**config.mk**
```make
export PLATFORM = asap7
export DESIGN_NAME = tnet_cmd_arbiter
export DESIGN_NICKNAME = d
export VERILOG_FILES = /design/src/rtl/tnet_pkg.sv /design/src/rtl/tnet_arb_timer.sv /design/src/rtl/tnet_cmd_arbiter.sv
export SDC_FILE = /design/constraint.sdc
export NUM_CORES = 1
export LEC_CHECK = 0
export ABC_CLOCK_PERIOD_IN_PS = 1206
export BUFFER_PORTS_ARGS = -buffer_cell BUFx2_ASAP7_75t_R
export CAP_MARGIN = 20
export CORE_MARGIN = 3
export CORE_UTILIZATION = 40
export CORNER = TC
export CTS_CLUSTER_DIAMETER = 10
export DETAILED_ROUTE_END_ITERATION = 7
export PLACE_DENSITY = 0.61
export SYNTH_ARGS = -nofsm -noshare
export SYNTH_HDL_FRONTEND = slang
export SYNTH_HIERARCHICAL = 1
export SYNTH_MINIMUM_KEEP_SIZE = 0
export SYNTH_SLANG_ARGS = --single-unit
```
**constraint.sdc**
```tcl
# times in ps, capacitances in fF
create_clock -name clk_i -period 1206 [get_ports clk_i]
set_clock_uncertainty 20 [all_clocks]
set_input_delay 60.3 -clock clk_i [delete_from_list [all_inputs] [get_ports clk_i]]
set_output_delay 60.3 -clock clk_i [all_outputs]
set_load 5 [all_outputs]
```
**src/rtl/tnet_pkg.sv**
```systemverilog
// Shared types and constants for the tnet command arbiter.
package tnet_pkg;

  // Arbiter FSM states
  typedef enum logic [1:0] {
    IDLE  = 2'd0,
    ISSUE = 2'd1,
    WAIT  = 2'd2,
    ERROR = 2'd3
  } TYPE_ARB_ST;

  localparam logic SRC_LOC = 1'b0;
  localparam logic SRC_NET = 1'b1;

  localparam logic [3:0] ERR_ID_TMO = 4'hF;

  // 8-bit increment that sticks at all-ones
  function automatic logic [7:0] sat_inc8(input logic [7:0] v);
    return (v == 8'hFF) ? v : v + 8'd1;
  endfunction

endpackage

```
**src/rtl/tnet_arb_timer.sv**
```systemverilog
// Command watchdog timer: saturating up-counter with a limit compare.
// expired_o flags the cycle in which the count reaches limit-1, so a
// timeout fires after exactly `limit` counted cycles from the clear.
module tnet_arb_timer #(
  parameter int W = 16
) (
  input  logic         clk_i,
  input  logic         rst_ni,
  input  logic         clr_i,
  input  logic         en_i,
  input  logic         cmp_en_i,
  input  logic [W-1:0] limit_i,
  output logic         expired_o
);

  localparam logic [W-1:0] ONE = {{(W-1){1'b0}}, 1'b1};

  logic [W-1:0] cnt_q;

  // Count enabled cycles; hold at all-ones so a long command never wraps into a false match
  always_ff @(posedge clk_i or negedge rst_ni) begin
    if (!rst_ni) begin
      cnt_q <= '0;
    end else if (clr_i) begin
      cnt_q <= '0;
    end else if (en_i && (cnt_q != '1)) begin
      cnt_q <= cnt_q + ONE;
    end
  end

  // A zero limit disables the watchdog; the compare uses the live limit value
  always_comb begin
    expired_o = cmp_en_i && (limit_i != '0) && (cnt_q == (limit_i - ONE));
  end

endmodule

```
**src/rtl/tnet_cmd_arbiter.sv**
```systemverilog
// Arbitrates the tnet command engine between the local (PS) and network
// requesters, tracks the granted command to completion, and records
// error / timeout status for software.
//
// state | meaning
// IDLE  | no command in flight; grant a requester if any is valid
// ISSUE | granted command offered to engine, waiting for eng_rdy_i
// WAIT  | engine owns the command, waiting for done / error / timeout
// ERROR | engine error or timeout recorded; hold until clr_i
module tnet_cmd_arbiter
  import tnet_pkg::*;
#(
  parameter int OP_W  = 5,
  parameter int DT_W  = 32,
  parameter int TMO_W = 16
) (
  input  logic             clk_i,
  input  logic             rst_ni,
  input  logic             loc_vld_i,
  input  logic [OP_W-1:0]  loc_op_i,
  input  logic [DT_W-1:0]  loc_dt_i,
  output logic             loc_rdy_o,
  input  logic             net_vld_i,
  input  logic [OP_W-1:0]  net_op_i,
  input  logic [DT_W-1:0]  net_dt_i,
  output logic             net_rdy_o,
  output logic             eng_vld_o,
  output logic [OP_W-1:0]  eng_op_o,
  output logic [DT_W-1:0]  eng_dt_o,
  output logic             eng_src_o,
  input  logic             eng_rdy_i,
  input  logic             eng_done_i,
  input  logic             eng_err_i,
  input  logic [3:0]       eng_err_id_i,
  input  logic             prio_net_i,
  input  logic [TMO_W-1:0] tmo_cyc_i,
  input  logic             clr_i,
  output logic             busy_o,
  output logic             err_o,
  output logic [3:0]       err_id_o,
  output logic [15:0]      cmd_cnt_o,
  output logic [7:0]       tmo_cnt_o
);

  TYPE_ARB_ST      state_q, state_d;
  logic [OP_W-1:0] op_q;
  logic [DT_W-1:0] dt_q;
  logic            src_q;
  logic            last_src_q;
  logic            err_q;
  logic [3:0]      err_id_q;
  logic [15:0]     cmd_cnt_q;
  logic [7:0]      tmo_cnt_q;

  logic net_win, loc_win, grant;
  logic active, tmo_exp;
  logic err_evt, tmo_evt, done_evt;

  // Winner selection; grants are suppressed while reset is asserted so rdy reads 0 in reset
  always_comb begin
    net_win   = net_vld_i && (!loc_vld_i || prio_net_i || (last_src_q == SRC_LOC));
    loc_win   = loc_vld_i && !net_win;
    loc_rdy_o = rst_ni && (state_q == IDLE) && loc_win;
    net_rdy_o = rst_ni && (state_q == IDLE) && net_win;
    grant     = loc_rdy_o || net_rdy_o;
  end

  // Timer runs only while a command is in flight
  always_comb begin
    active = (state_q == ISSUE) || (state_q == WAIT);
  end

  tnet_arb_timer #(.W(TMO_W)) u_timer (
    .clk_i     (clk_i),
    .rst_ni    (rst_ni),
    .clr_i     (grant),
    .en_i      (active),
    .cmp_en_i  (active),
    .limit_i   (tmo_cyc_i),
    .expired_o (tmo_exp)
  );

  // Completion events; engine error outranks done, which outranks the watchdog
  always_comb begin
    err_evt  = (state_q == WAIT) && eng_err_i;
    done_evt = (state_q == WAIT) && !eng_err_i && eng_done_i;
    tmo_evt  = tmo_exp && ((state_q == ISSUE) ||
                           ((state_q == WAIT) && !eng_err_i && !eng_done_i));
  end

  // Next-state logic
  always_comb begin
    state_d = state_q;
    case (state_q)
      IDLE:    if (grant) state_d = ISSUE;
      ISSUE: begin
        if (tmo_evt)        state_d = ERROR;
        else if (eng_rdy_i) state_d = WAIT;
      end
      WAIT: begin
        if (err_evt || tmo_evt) state_d = ERROR;
        else if (done_evt)      state_d = IDLE;
      end
      ERROR:   if (clr_i) state_d = IDLE;
      default: state_d = IDLE;
    endcase
  end

  // State register
  always_ff @(posedge clk_i or negedge rst_ni) begin
    if (!rst_ni) state_q <= IDLE;
    else         state_q <= state_d;
  end

  // Capture the granted command and remember its source for round-robin
  always_ff @(posedge clk_i or negedge rst_ni) begin
    if (!rst_ni) begin
      op_q       <= '0;
      dt_q       <= '0;
      src_q      <= SRC_LOC;
      last_src_q <= SRC_LOC;
    end else if (grant) begin
      op_q       <= net_win ? net_op_i : loc_op_i;
      dt_q       <= net_win ? net_dt_i : loc_dt_i;
      src_q      <= net_win ? SRC_NET : SRC_LOC;
      last_src_q <= net_win ? SRC_NET : SRC_LOC;
    end
  end

  // Sticky error status; a same-cycle error event beats clr_i
  always_ff @(posedge clk_i or negedge rst_ni) begin
    if (!rst_ni) begin
      err_q    <= 1'b0;
      err_id_q <= 4'h0;
    end else if (err_evt) begin
      err_q    <= 1'b1;
      err_id_q <= eng_err_id_i;
    end else if (tmo_evt) begin
      err_q    <= 1'b1;
      err_id_q <= ERR_ID_TMO;
    end else if (clr_i) begin
      err_q    <= 1'b0;
      err_id_q <= 4'h0;
    end
  end

  // Statistics: completed commands wrap, timeouts saturate; clr_i leaves both alone
  always_ff @(posedge clk_i or negedge rst_ni) begin
    if (!rst_ni) begin
      cmd_cnt_q <= 16'd0;
      tmo_cnt_q <= 8'd0;
    end else begin
      if (done_evt) cmd_cnt_q <= cmd_cnt_q + 16'd1;
      if (tmo_evt)  tmo_cnt_q <= sat_inc8(tmo_cnt_q);
    end
  end

  // Output mapping
  always_comb begin
    eng_vld_o = (state_q == ISSUE);
    eng_op_o  = op_q;
    eng_dt_o  = dt_q;
    eng_src_o = src_q;
    busy_o    = (state_q != IDLE);
    err_o     = err_q;
    err_id_o  = err_id_q;
    cmd_cnt_o = cmd_cnt_q;
    tmo_cnt_o = tmo_cnt_q;
  end

endmodule

```
==> results of run 1 <==
-- layout make-up --
cell class,instances,area share (%)
well taps,100,3.06
repair buffers,177,13.6
inverters,128,5.87
flip-flops and latches,85,33.8
clock inverters,5,0.520
tie cells,85,3.90
clock buffers,11,1.36
multi-input cells,326,37.9
-- worst register-to-register path, stage delays in order (launching register included) --
cell,delay (ps)
DFFASRHQNx1,87
INVx1,33
NAND2x1,26
INVx1,22
OR2x2,37
AND3x1,30
OA211x2,27
AND4x1,31
AND5x2,45
INVx1,17
AOI21x1,41
AND3x1,44
XNOR2x2,27
-- metal layers --
| layer | global-route usage (%) | vias up | wire length, µm |
|---|---|---|---|
| M7 | 0 | - | 0 |
| M5 | 4.14 | 0 | 232 |
| M3 | 11.8 | 299 | 914 |
| M6 | 0 | 0 | 0 |
| M2 | 10.4 | 3069 | 620 |
| M4 | 3.89 | 120 | 233 |
| M1 | - | 2234 | - |
-- report_power, final --
| group | switching (W) | internal [W] |
|---|---|---|
| registers | 0.0000227 | 0.000109 |
| clock network | 0.0000311 | 0.0000221 |
| logic | 0.000106 | 0.0000635 |
-- cell families after synthesis --
group           count (synthesis)
other cells                     2
compound gates                115
xor+xnor                       42
buf+inv                       152
flops                          85
simple gates                  169
-- cells in the mapped netlist, types with 2 or more instances --
| cell | number | area (µm²) |
|---|---|---|
| NAND2x1 | 53 | 4.64 |
| BUFx2 | 22 | 1.60 |
| OAI21x1 | 13 | 1.52 |
| NOR3x1 | 3 | 0.481 |
| XOR2x2 | 11 | 1.76 |
| TIEHIx1 | 2 | 0.0875 |
| OA21x2 | 6 | 0.612 |
| XNOR2x1 | 2 | 0.350 |
| INVx1 | 128 | 5.60 |
| OR4x1 | 13 | 1.33 |
| AND3x1 | 17 | 1.49 |
| AO21x1 | 8 | 0.700 |
| DFFASRHQNx1 | 85 | 32.2 |
| AOI21x1 | 41 | 4.78 |
| OR5x1 | 10 | 1.17 |
| OR3x1 | 29 | 2.54 |
| NOR2x1 | 13 | 1.14 |
| OR2x2 | 6 | 0.525 |
| NAND3x1 | 2 | 0.321 |
| XNOR2x2 | 29 | 4.65 |
| OA211x2 | 43 | 5.02 |
| AND2x2 | 14 | 1.22 |
| AND4x1 | 5 | 0.510 |
-- flip-flops by register name (all words and copies together), names as in the netlist --
register,flops
tmo_cnt_o,8
cmd_cnt_o,16
u_timer/cnt_q,16
eng_dt_o,32
err_id_o,4
state_q,2
eng_op_o,5
last_src_q,1
err_o,1
-- worst min path at each step --
stage               cells past startpoint  slack [ps]            to         from
CTS                                     1           2  cmd_cnt_o[8]       rst_ni
finish                                  1         0.8  cmd_cnt_o[8]       rst_ni
floorplan                               0          19  cmd_cnt_o[0]       rst_ni
global route                            1           2  cmd_cnt_o[8]       rst_ni
global placement                        1          38   eng_dt_o[2]  eng_dt_o[2]
detailed placement                      1          38   eng_op_o[3]  eng_op_o[3]
-- through the flow --
stage	setup slack (ps)	hold WS (ps)	cells	util [%]	instance area (µm²)
after floorplan	739	19.1	648	-	79.5
after global placement	702	37.7	901	50.5	93.5
after detailed placement	697	37.9	901	50.5	93.5
after CTS	704	1.92	917	51.5	95.3
after global routing	682	1.53	917	51.5	95.3
final	702	0.844	917	51.5	95.3
-- layout by cell type (no fill, tap or decap), drive strengths merged, types with 2 or more instances in the layout --
cell type,count
AND4,5
OR5,10
DFFASRHQN,85
OA211,43
AND3,17
AND2,14
INV,133
AOI21,41
XOR2,11
OR4,13
NAND3,2
TIEHI,85
NOR3,3
NAND2,53
OR2,8
BUF,188
OR3,29
OAI21,13
XNOR2,31
NOR2,14
OA21,6
AO21,8
==> key figures, run 1 <==
Clock tree
  • TritonCTS clock tree: done
  • CTS Buffer Depth: 2
  • Root Buffer: BUFx4
  • # clock sinks: 85
  • Total CTS buffers: 9
  • CTS resizes: 0
  • Setup Buffers After CTS: 0
  • CTS H-Tree Depth: 3
  • Cts hold-fix bufs: 0
  • Clock-pin slew on the worst setup and hold paths: approximately 27 ps
  • Worst-Skew Late Latency: 67 ps

Critical path
  • CP Class: reg2reg
  • Worst setup path startpoint: state_q[0]
  • CP dominant cell by count: INVx1
  • Worst reg2reg endpoint: tmo_cnt_o[4]
  • Buffers & Inverters on Critical Path: 3
  • Worst-path cell chain: INVx1, NAND2x1, INVx1, OR2x2, AND3x1, OA211x2, AND4x1, AND5x2, INVx1, AOI21x1, AND3x1, XNOR2x2
  • Nature of the critical path endpoint: flip-flop
  • Slowest CP cell: DFFASRHQNx1
  • Slowest cell delay on critical path: between 80 and 90 ps
  • CP startpoint kind: flip-flop
  • Worst reg-to-reg setup slack: approximately 700 ps
  • CP Depth: 12
  • CP delay by family, top: simple AND/OR/NAND/NOR gates
  • Worst r2r src: state_q[0]
  • Worst EP required: 1237 ps
  • Largest fanout on the critical path: 10
  • Setup crit end: tmo_cnt_o[4]
  • R2R depth: 12
  • Critical Path AT: 535 ps

Detailed routing
  • DR WL/cell: 2.18 µm
  • Initial DRC Count: 177
  • Post-route DRC violation count: 0
  • Routed vias/inst: ~6.2
  • Drt pass-1 iters: 4
  • Vias: about 5700
  • WL final: roughly 2000 µm
  • Remaining antenna violation count: 0

Finish
  • Final #Nets: about 920
  • Fraction of layout cells with a size suffix above 1: a little under two fifths
  • Ant. Diodes: 0
  • Area Growth Syn to Fin: 25.7%
  • Area of the multi-input gates: 36.1 µm²
  • Register area: 32.2 µm²
  • Number of filler cells placed in the layout: 1055

STA
  • Setup-failing EPs final: 0
  • Normalized max-slew margin: between 20% and 30%
  • Slew Limit Fails: 0
  • Fin Setup TNS: 0 ps
  • RSZ-0062 raised after global routing: false
  • F_max: 1.99 GHz
  • Final min period: between 500 and 600 ps
  • Tcrit/Tclk final: between 40% and 50%
  • Slew @ Worst Pin: ~230 ps
  • Final hold vios: 0

Power and ir drop
  • Worst vdd rail ir drop: about 1100 µV
  • Total chip power: between 0.0003 and 0.0004 W
  • Static Leak: approximately 67 nW
  • Pwr Density: about 3700 mW/mm²

Logic synthesis
  • Area of the mapped netlist: 75.9 µm²
  • Largest family of logic cells by synthesized area: simple AND/OR/NAND/NOR gates
  • Unique masters post-synth: 33
  • Syn Area/Cell: roughly 0.13 µm²
  • #FFs+latches synth: between 80 and 90
  • Sequential area share after synthesis: between 40% and 50%
  • Synth Flop Type: DFFASRHQNx1
  • Yosys warns: 33
  • Adder-cell share of the synthesized area: 0%
  • Xor and xnor fraction of the mapped netlist area: under 10%
  • Simple-gate share of the synthesized area: between 20% and 30%
  • Compound-cell area share of the yosys netlist: around 18%
  • Gate Count Post-Synth: between 500 and 600
  • Async set or reset register ratio after synthesis: 100%

Global routing
  • Largest net degree at the start of global routing: between 70 and 80
  • Vias in the first global route: 5529
  • First-pass GRT wire length: 2990 µm
  • GRT Resource Usage Total: a little over 6%
  • Grt total ovfl: 0

Floorplan
  • Num ports: around 170
  • Die area: 391 µm²
  • Die Span X: around 20 µm
  • Initial Util: between 40% and 50%
  • Core Region: 185 µm²
  • Row Count: 50
  • Die Ht: ~20 µm

Outcome
  • Status: completed

Hold path
  • Hold Path Class: in2async

Placed design
  • Gpl congestion: ~0.56
  • IO Port Bufs: 173
  • Post-DP HPWL: about 1700 µm

Job
  • Max-Cap Viols: 0
(Power assumes the default switching activity.)
==> run 2: changes to the inputs <==
ABC_AREA = 1   (was not set)
ABC_CLOCK_PERIOD_IN_PS = 500   (was 1206)
PLACE_DENSITY = 0.6   (was 0.61)
clock period = 500 ps   (was 1206 ps; I/O delays follow)
==> key figures, run 2 <==
Outcome
  • Status: completed

Placed design
  • IO Port Bufs: 173 (unchanged)
  • Gpl congestion: 0.540 (-2.9%)
  • Dpl ws: 41.8 ps (-655 ps)
  • Post-DP HPWL: 1690 µm (+0.90%)

Finish
  • Fraction of layout cells with a size suffix above 1: 38.1% (+0.51 points)
  • Area Growth Syn to Fin: 34.1%
  • Ant. Diodes: 0 (unchanged)
  • Most frequent cells in the layout: BUFx2 (308), INVx1 (143), NOR2x1 (130)
  • Final #Nets: 1186 (+30%)
  • Util after Layout: 55.5% (+4.0 points)
  • Max reg flops: 32 (unchanged)
  • Leading cell type in the layout, fill and taps excluded: BUFx2

Detailed routing
  • Post-route DRC violation count: 0 (unchanged)
  • DR WL/cell: 1.79 µm (-18%)
  • Vias: 6723 (+17%)
  • Routed vias/inst: 5.64 (-9.7%)
  • Drt pass-1 iters: 4 (unchanged)
  • WL final: 2130 µm (+6.6%)
  • Initial DRC Count: 135 (-24%)
  • Remaining antenna violation count: 0 (unchanged)

Power and ir drop
  • Pwr Density: 9210 mW/mm² (+150%)
  • Static Leak: 82.6 nW (+23%)
  • Worst vdd rail ir drop: 2590 µV (+130%)

STA
  • RSZ-0062 raised after global routing: false
  • WHS: 5.11 ps (+4.27 ps)
  • Final min period: 439 ps (-64.9 ps)
  • Slew @ Worst Pin: 174 ps (-55.2 ps)
  • Normalized max-slew margin: 45.6% (+17 points)
  • F_max: 2.28 GHz (+15%)
  • Final hold vios: 0 (unchanged)
  • Slew Limit Fails: 0 (unchanged)
  • Tcrit/Tclk final: 87.8% (+46 points)
  • Setup-failing EPs final: 0 (unchanged)
  • Fin Setup TNS: 0 ps (unchanged)
  • Setup WS post-layout: 61.2 ps (-641 ps)

Logic synthesis
  • Sequential area share after synthesis: 36.9% (-5.5 points)
  • Synth Flop Type: DFFASRHQNx1
  • Most common library cells after synthesis: INVx1 (143), NOR2x1 (130), DFFASRHQNx1 (85), AO21x1 (84), NAND2x1 (41)
  • Gate Count Post-Synth: 693 (+23%)
  • Async set or reset register ratio after synthesis: 100% (unchanged)
  • Yosys top cell area share: 36.9% (-5.5 points)
  • Area of the mapped netlist: 87.3 µm² (+15%)
  • Yosys warns: 33 (unchanged)
  • Syn Area/Cell: 0.126 µm² (-6.2%)
  • Cell taking the most area after synthesis: DFFASRHQNx1
  • Count leader, synth: INVx1
  • Unique masters post-synth: 33 (unchanged)
  • Ranking of synthesized cells by area: DFFASRHQNx1 (37%), NOR2x1 (13%), AO21x1 (8.4%), INVx1 (7.2%), XOR2x2 (6.4%)
  • #FFs+latches synth: 85 (unchanged)

Clock tree
  • Worst-Skew Late Latency: 65 ps (-2 ps)
  • Clock-pin slew on the worst setup and hold paths: 27 ps (about the same)
  • Root Buffer: BUFx4
  • CTS Buffer Depth: 2 (unchanged)
  • Setup Buffers After CTS: 0 (unchanged)
  • CTS H-Tree Depth: 3 (unchanged)
  • # clock sinks: 85 (unchanged)
  • Total CTS buffers: 9 (unchanged)
  • TritonCTS clock tree: done

Global routing
  • Largest net degree at the start of global routing: 87 (+14%)
  • M2 Use GR: 11.2% (+0.83 points)
  • M4 Track Usage GR: 6.02% (+2.1 points)
  • GRT Resource Usage Total: 5.98% (-0.12 points)
  • First-pass GRT wire length: 3320 µm (+11%)
  • Grt total ovfl: 0 (unchanged)
  • GR Util M3: 10.3% (-1.5 points)
  • Grt peak-use layer: M2
  • Vias in the first global route: 6526 (+18%)

Hold path
  • Hold Path Class: in2reg

Job
  • Max-Cap Viols: 0 (unchanged)

Critical path
  • Nature of the critical path endpoint: flip-flop
  • Largest fanout on the critical path: 7 (-3)
  • CP Class: reg2reg
  • CP startpoint kind: flip-flop
  • Slowest cell delay on critical path: 83 ps (-4 ps)
  • Worst reg-to-reg setup slack: 61 ps (-641 ps)
  • CP delay by family, top: simple AND/OR/NAND/NOR gates
  • Worst-path cell chain: XOR2x2, OR2x2, NAND2x1, NOR2x1, NAND3x1, NOR3x1, NAND2x1, NOR3x1, INVx1, NOR2x2, BUFx3, OR3x2, OAI21x1, BUFx2
  • Worst EP required: 529 ps (-708 ps)
  • Slowest CP cell: DFFASRHQNx1
  • Critical Path AT: 468 ps (-67 ps)
  • Buffers & Inverters on Critical Path: 3 (unchanged)

Floorplan
  • Initial Util: 41.4% (+0.40 points)
  • Core Region: 211 µm² (+14%)
  • Die Span X: 20.8 µm (+5.1%)
  • Row Count: 53 (+6.0%)
  • Die Ht: 20.8 µm (+5.1%)
  • Num ports: 174 (unchanged)
  • Die area: 431 µm² (+10%)
[run 2: area by class of cell]
class | instances | area (µm²)
Multi-Input combinational cell | 435 | 46.3
Sequential cell | 85 | 32.2
Timing Repair Buffer | 317 | 23.4
Clock inverter | 5 | 0.437
Tie cell | 85 | 3.72
Fill cell | 1219 | 93.9
Inverter | 150 | 6.75
Clock buffer | 10 | 1.09
Tap cell | 106 | 3.09
[run 2: repair_timing]
action / CTS / global route
hold buffers: 135 / 1
hold endpoints to repair: 135 / 5
resized for setup: 0 / 0
setup endpoints to repair: 0 / 0
[run 2: path summary, 6_finish.rpt]
path	endpoint	from	depth (start not counted)
worst min-delay path	cmd_cnt_o[8]	eng_done_i	4
worst max register to register	err_id_o[1]	u_timer/cnt_q[1]	14
worst max-delay path	err_id_o[1]	u_timer/cnt_q[1]	14
max in group asynchronous	u_timer/cnt_q[12]	rst_ni	5
worst min register to register	u_timer/cnt_q[14]	u_timer/cnt_q[14]	1
min in group asynchronous	eng_dt_o[12]	rst_ni	5
[run 2: logic make-up after synthesis]
kind of cell / Yosys count / synth area share, %
xor+xnor: 41 / 7.53
buf+inv: 171 / 9.94
other cells: 2 / 0.100
flops: 85 / 36.9
simple gates: 243 / 28.2
compound gates: 151 / 17.3
[run 2: through the flow]
step                      cell area [µm²]  power (W)  instances
after floorplan                      90.9   0.000818        776
after global placement                106   0.000947       1042
after detailed placement              106   0.000948       1042
after CTS                             117    0.00109       1192
after global routing                  117    0.00113       1193
final                                 117    0.00108       1193
[run 2: routing by layer]
metal,routed length (µm),up-vias
M7,0,-
M6,3,0
M5,131,2
M4,399,98
M3,869,320
M2,727,3495
M1,-,2808
[run 2: worst register-to-register path, stage by stage, from the launching register on]
cell and delay (ps):
DFFASRHQNx1 83, XOR2x2 41, OR2x2 24, NAND2x1 11, NOR2x1 15, NAND3x1 20, NOR3x1 18, NAND2x1 17
NOR3x1 20, INVx1 26, NOR2x2 18, BUFx3 29, OR3x2 46, OAI21x1 16, BUFx2 21
[run 2: power by group]
| group | leakage [nW] | internal, W | switching [W] |
|---|---|---|---|
| clock network | 1.82 | 0.0000442 | 0.0000715 |
| logic | 66.7 | 0.000257 | 0.000378 |
| registers | 14.0 | 0.000268 | 0.0000594 |
==> run 3: changes to the inputs <==
BUFFER_PORTS_ARGS = -buffer_cell BUFx3_ASAP7_75t_R   (was -buffer_cell BUFx2_ASAP7_75t_R)
==> key figures, run 3 (synthesis results as in run 2) <==
Power and ir drop
  • Comb power frac: 60.0% (+1.1 points)
  • Static Leak: 89.1 nW (+8.0%)
  • Worst vdd rail ir drop: 2770 µV (+7.1%)
  • Clock power frac: 10.3% (-0.4 points)
  • Sequential share of power: 29.7% (-0.6 points)
  • Total chip power: 0.00110 W (+2.3%)
  • Switching part of the total: 46.3% (-0.93 points)
  • Pwr Density: 9230 mW/mm² (+0.18%)
  • Pint: 0.000593 W (+4.1%)
  • P_sw: 0.000510 W (+0.30%)

Critical path
  • CP startpoint kind: flip-flop
  • Critical Path AT: 465 ps (-3 ps)
  • CP Class: reg2reg
  • Worst EP required: 530 ps (about the same)
  • Nature of the critical path endpoint: flip-flop
  • Largest fanout on the critical path: 7 (unchanged)

Finish
  • Max reg flops: 32 (unchanged)
  • Leading cell type in the layout, fill and taps excluded: BUFx3
  • Ant. Diodes: 0 (unchanged)
  • Number of filler cells placed in the layout: 1235 (+1.3%)
  • Final instance area: 120 µm² (+2.1%)
  • Most frequent cells in the layout: BUFx3 (179), INVx1 (143), BUFx2 (141)
  • Final #Nets: 1188 (+0.17%)
  • Fraction of layout cells with a size suffix above 1: 38.3% (+0.17 points)
  • Area Growth Syn to Fin: 36.9%

STA
  • Slew @ Worst Pin: 255 ps (+80.5 ps)
  • Normalized max-slew margin: 20.4% (-25 points)
  • Final min period: 435 ps (-3.29 ps)
  • F_max: 2.30 GHz (+0.76%)
  • Slew Limit Fails: 0 (unchanged)
  • RSZ-0062 raised after global routing: false
  • Setup-failing EPs final: 0 (unchanged)
  • Final hold vios: 0 (unchanged)
  • Fin Setup TNS: 0 ps (unchanged)
  • Tcrit/Tclk final: 87.1% (-0.66 points)

Placed design
  • Post-DP HPWL: 1710 µm (+1.2%)
  • IO Port Bufs: 173 (unchanged)
  • Placed cell area: 108 µm² (+2.2%)
  • Gpl congestion: 0.549 (+1.7%)

Outcome
  • Status: completed

Floorplan
  • Core Region: 211 µm² (unchanged)
  • Initial Util: 41.4% (unchanged)
  • Num ports: 174 (unchanged)
  • Row Count: 53 (unchanged)
  • Die Ht: 20.8 µm (unchanged)
  • Die Span X: 20.8 µm (unchanged)
  • Die area: 431 µm² (unchanged)

Global routing
  • Largest net degree at the start of global routing: 85 (-2.3%)
  • First-pass GRT wire length: 3310 µm (-0.39%)
  • GRT Resource Usage Total: 5.97% (-0.012 points)
  • Grt total ovfl: 0 (unchanged)
  • Vias in the first global route: 6425 (-1.5%)

Detailed routing
  • DR WL/cell: 1.78 µm (-0.25%)
  • Routed vias/inst: 5.68 (+0.76%)
  • Drt pass-1 iters: 4 (unchanged)
  • Post-route DRC violation count: 0 (unchanged)
  • Remaining antenna violation count: 0 (unchanged)
  • Initial DRC Count: 133 (-1.5%)
  • Vias: 6791 (+1.0%)
  • WL final: 2130 µm (unchanged)

Clock tree
  • TritonCTS clock tree: done
  • CTS Buffer Depth: 2 (unchanged)
  • Clock-pin slew on the worst setup and hold paths: 32 ps (+5 ps)
  • # clock sinks: 85 (unchanged)
  • CTS resizes: 0 (unchanged)
  • Setup Buffers After CTS: 0 (unchanged)
  • CTS H-Tree Depth: 3 (unchanged)
  • Root Buffer: BUFx4
  • Worst-Skew Late Latency: 67 ps (+2 ps)
  • Total CTS buffers: 9 (unchanged)

Hold path
  • Hold Path Class: in2reg

Job
  • Max-Cap Viols: 0 (unchanged)
run 3: cell count changes in the layout (fill, tap and decap cells not counted), sizes merged:
cell,before,now
BUF,327,330
run 3: layout make-up:
class / count / area [µm²] / area share [%]
inverters: 150 / 6.75 / 5.65
repair buffers: 319 / 25.9 / 21.7
clock buffers: 11 / 1.06 / 0.891
flip-flops and latches: 85 / 32.2 / 27.0
tie cells: 85 / 3.72 / 3.11
well taps: 106 / 3.09 / 2.59
multi-input cells: 435 / 46.3 / 38.7
clock inverters: 5 / 0.437 / 0.366
run 3: final timing paths:
kind                                  startpoint       endpoint  slack (ps)  depth (start not counted)
worst max-delay path            u_timer/cnt_q[1]    err_id_o[3]          65                         14
worst min-delay path                net_dt_i[15]   eng_dt_o[15]           2                          6
worst max register to register  u_timer/cnt_q[1]    err_id_o[3]          65                         14
worst min register to register     cmd_cnt_o[13]  cmd_cnt_o[13]          42                          1
max in group asynchronous                 rst_ni   eng_dt_o[30]         372                          5
min in group asynchronous                 rst_ni   eng_dt_o[13]          13                          5
run 3: timing repair:
item	in CTS	in global routing
endpoints found under the hold margin	73	1
hold buffers	138	1
setup endpoints to repair	0	0
run 3: power groups by stage:
stage,Sequential (W),Combinational [W],Clock (W)
after floorplan,0.000330,0.000488,0
after global placement,0.000333,0.000642,0
after detailed placement,0.000333,0.000642,0
after CTS,0.000328,0.000670,0.000116
after global routing,0.000333,0.000698,0.000122
final,0.000328,0.000662,0.000114
run 3: metrics by stage:
step                      hold WS (ps)  instances  util [%]  worst slack (ps)
after floorplan                  -16.2        776         -              72.4
after global placement            15.1       1041      51.1              55.6
after detailed placement          16.0       1041      51.1              51.8
after global routing             0.259       1196      56.7              48.8
after CTS                       0.0981       1195      56.6              62.3
final                             2.36       1196      56.7              64.5
run 3: critical path, stage by stage, from the launching register on:
cell and delay [ps]:
DFFASRHQNx1 84, XOR2x2 41, OR2x2 24, NAND2x1 11
NOR2x1 14, NAND3x1 20, NOR3x1 17, NAND2x1 16
NOR3x1 19, INVx1 25, NOR2x2 18, BUFx3 28
OR3x2 44, OAI21x1 15, BUFx2 20
run 3: metal layers:
layer	wire length [µm]	track usage, %
M7	0	0
M6	0	0
M5	135	2.40
M4	403	6.02
M3	854	10.1
M2	737	11.2
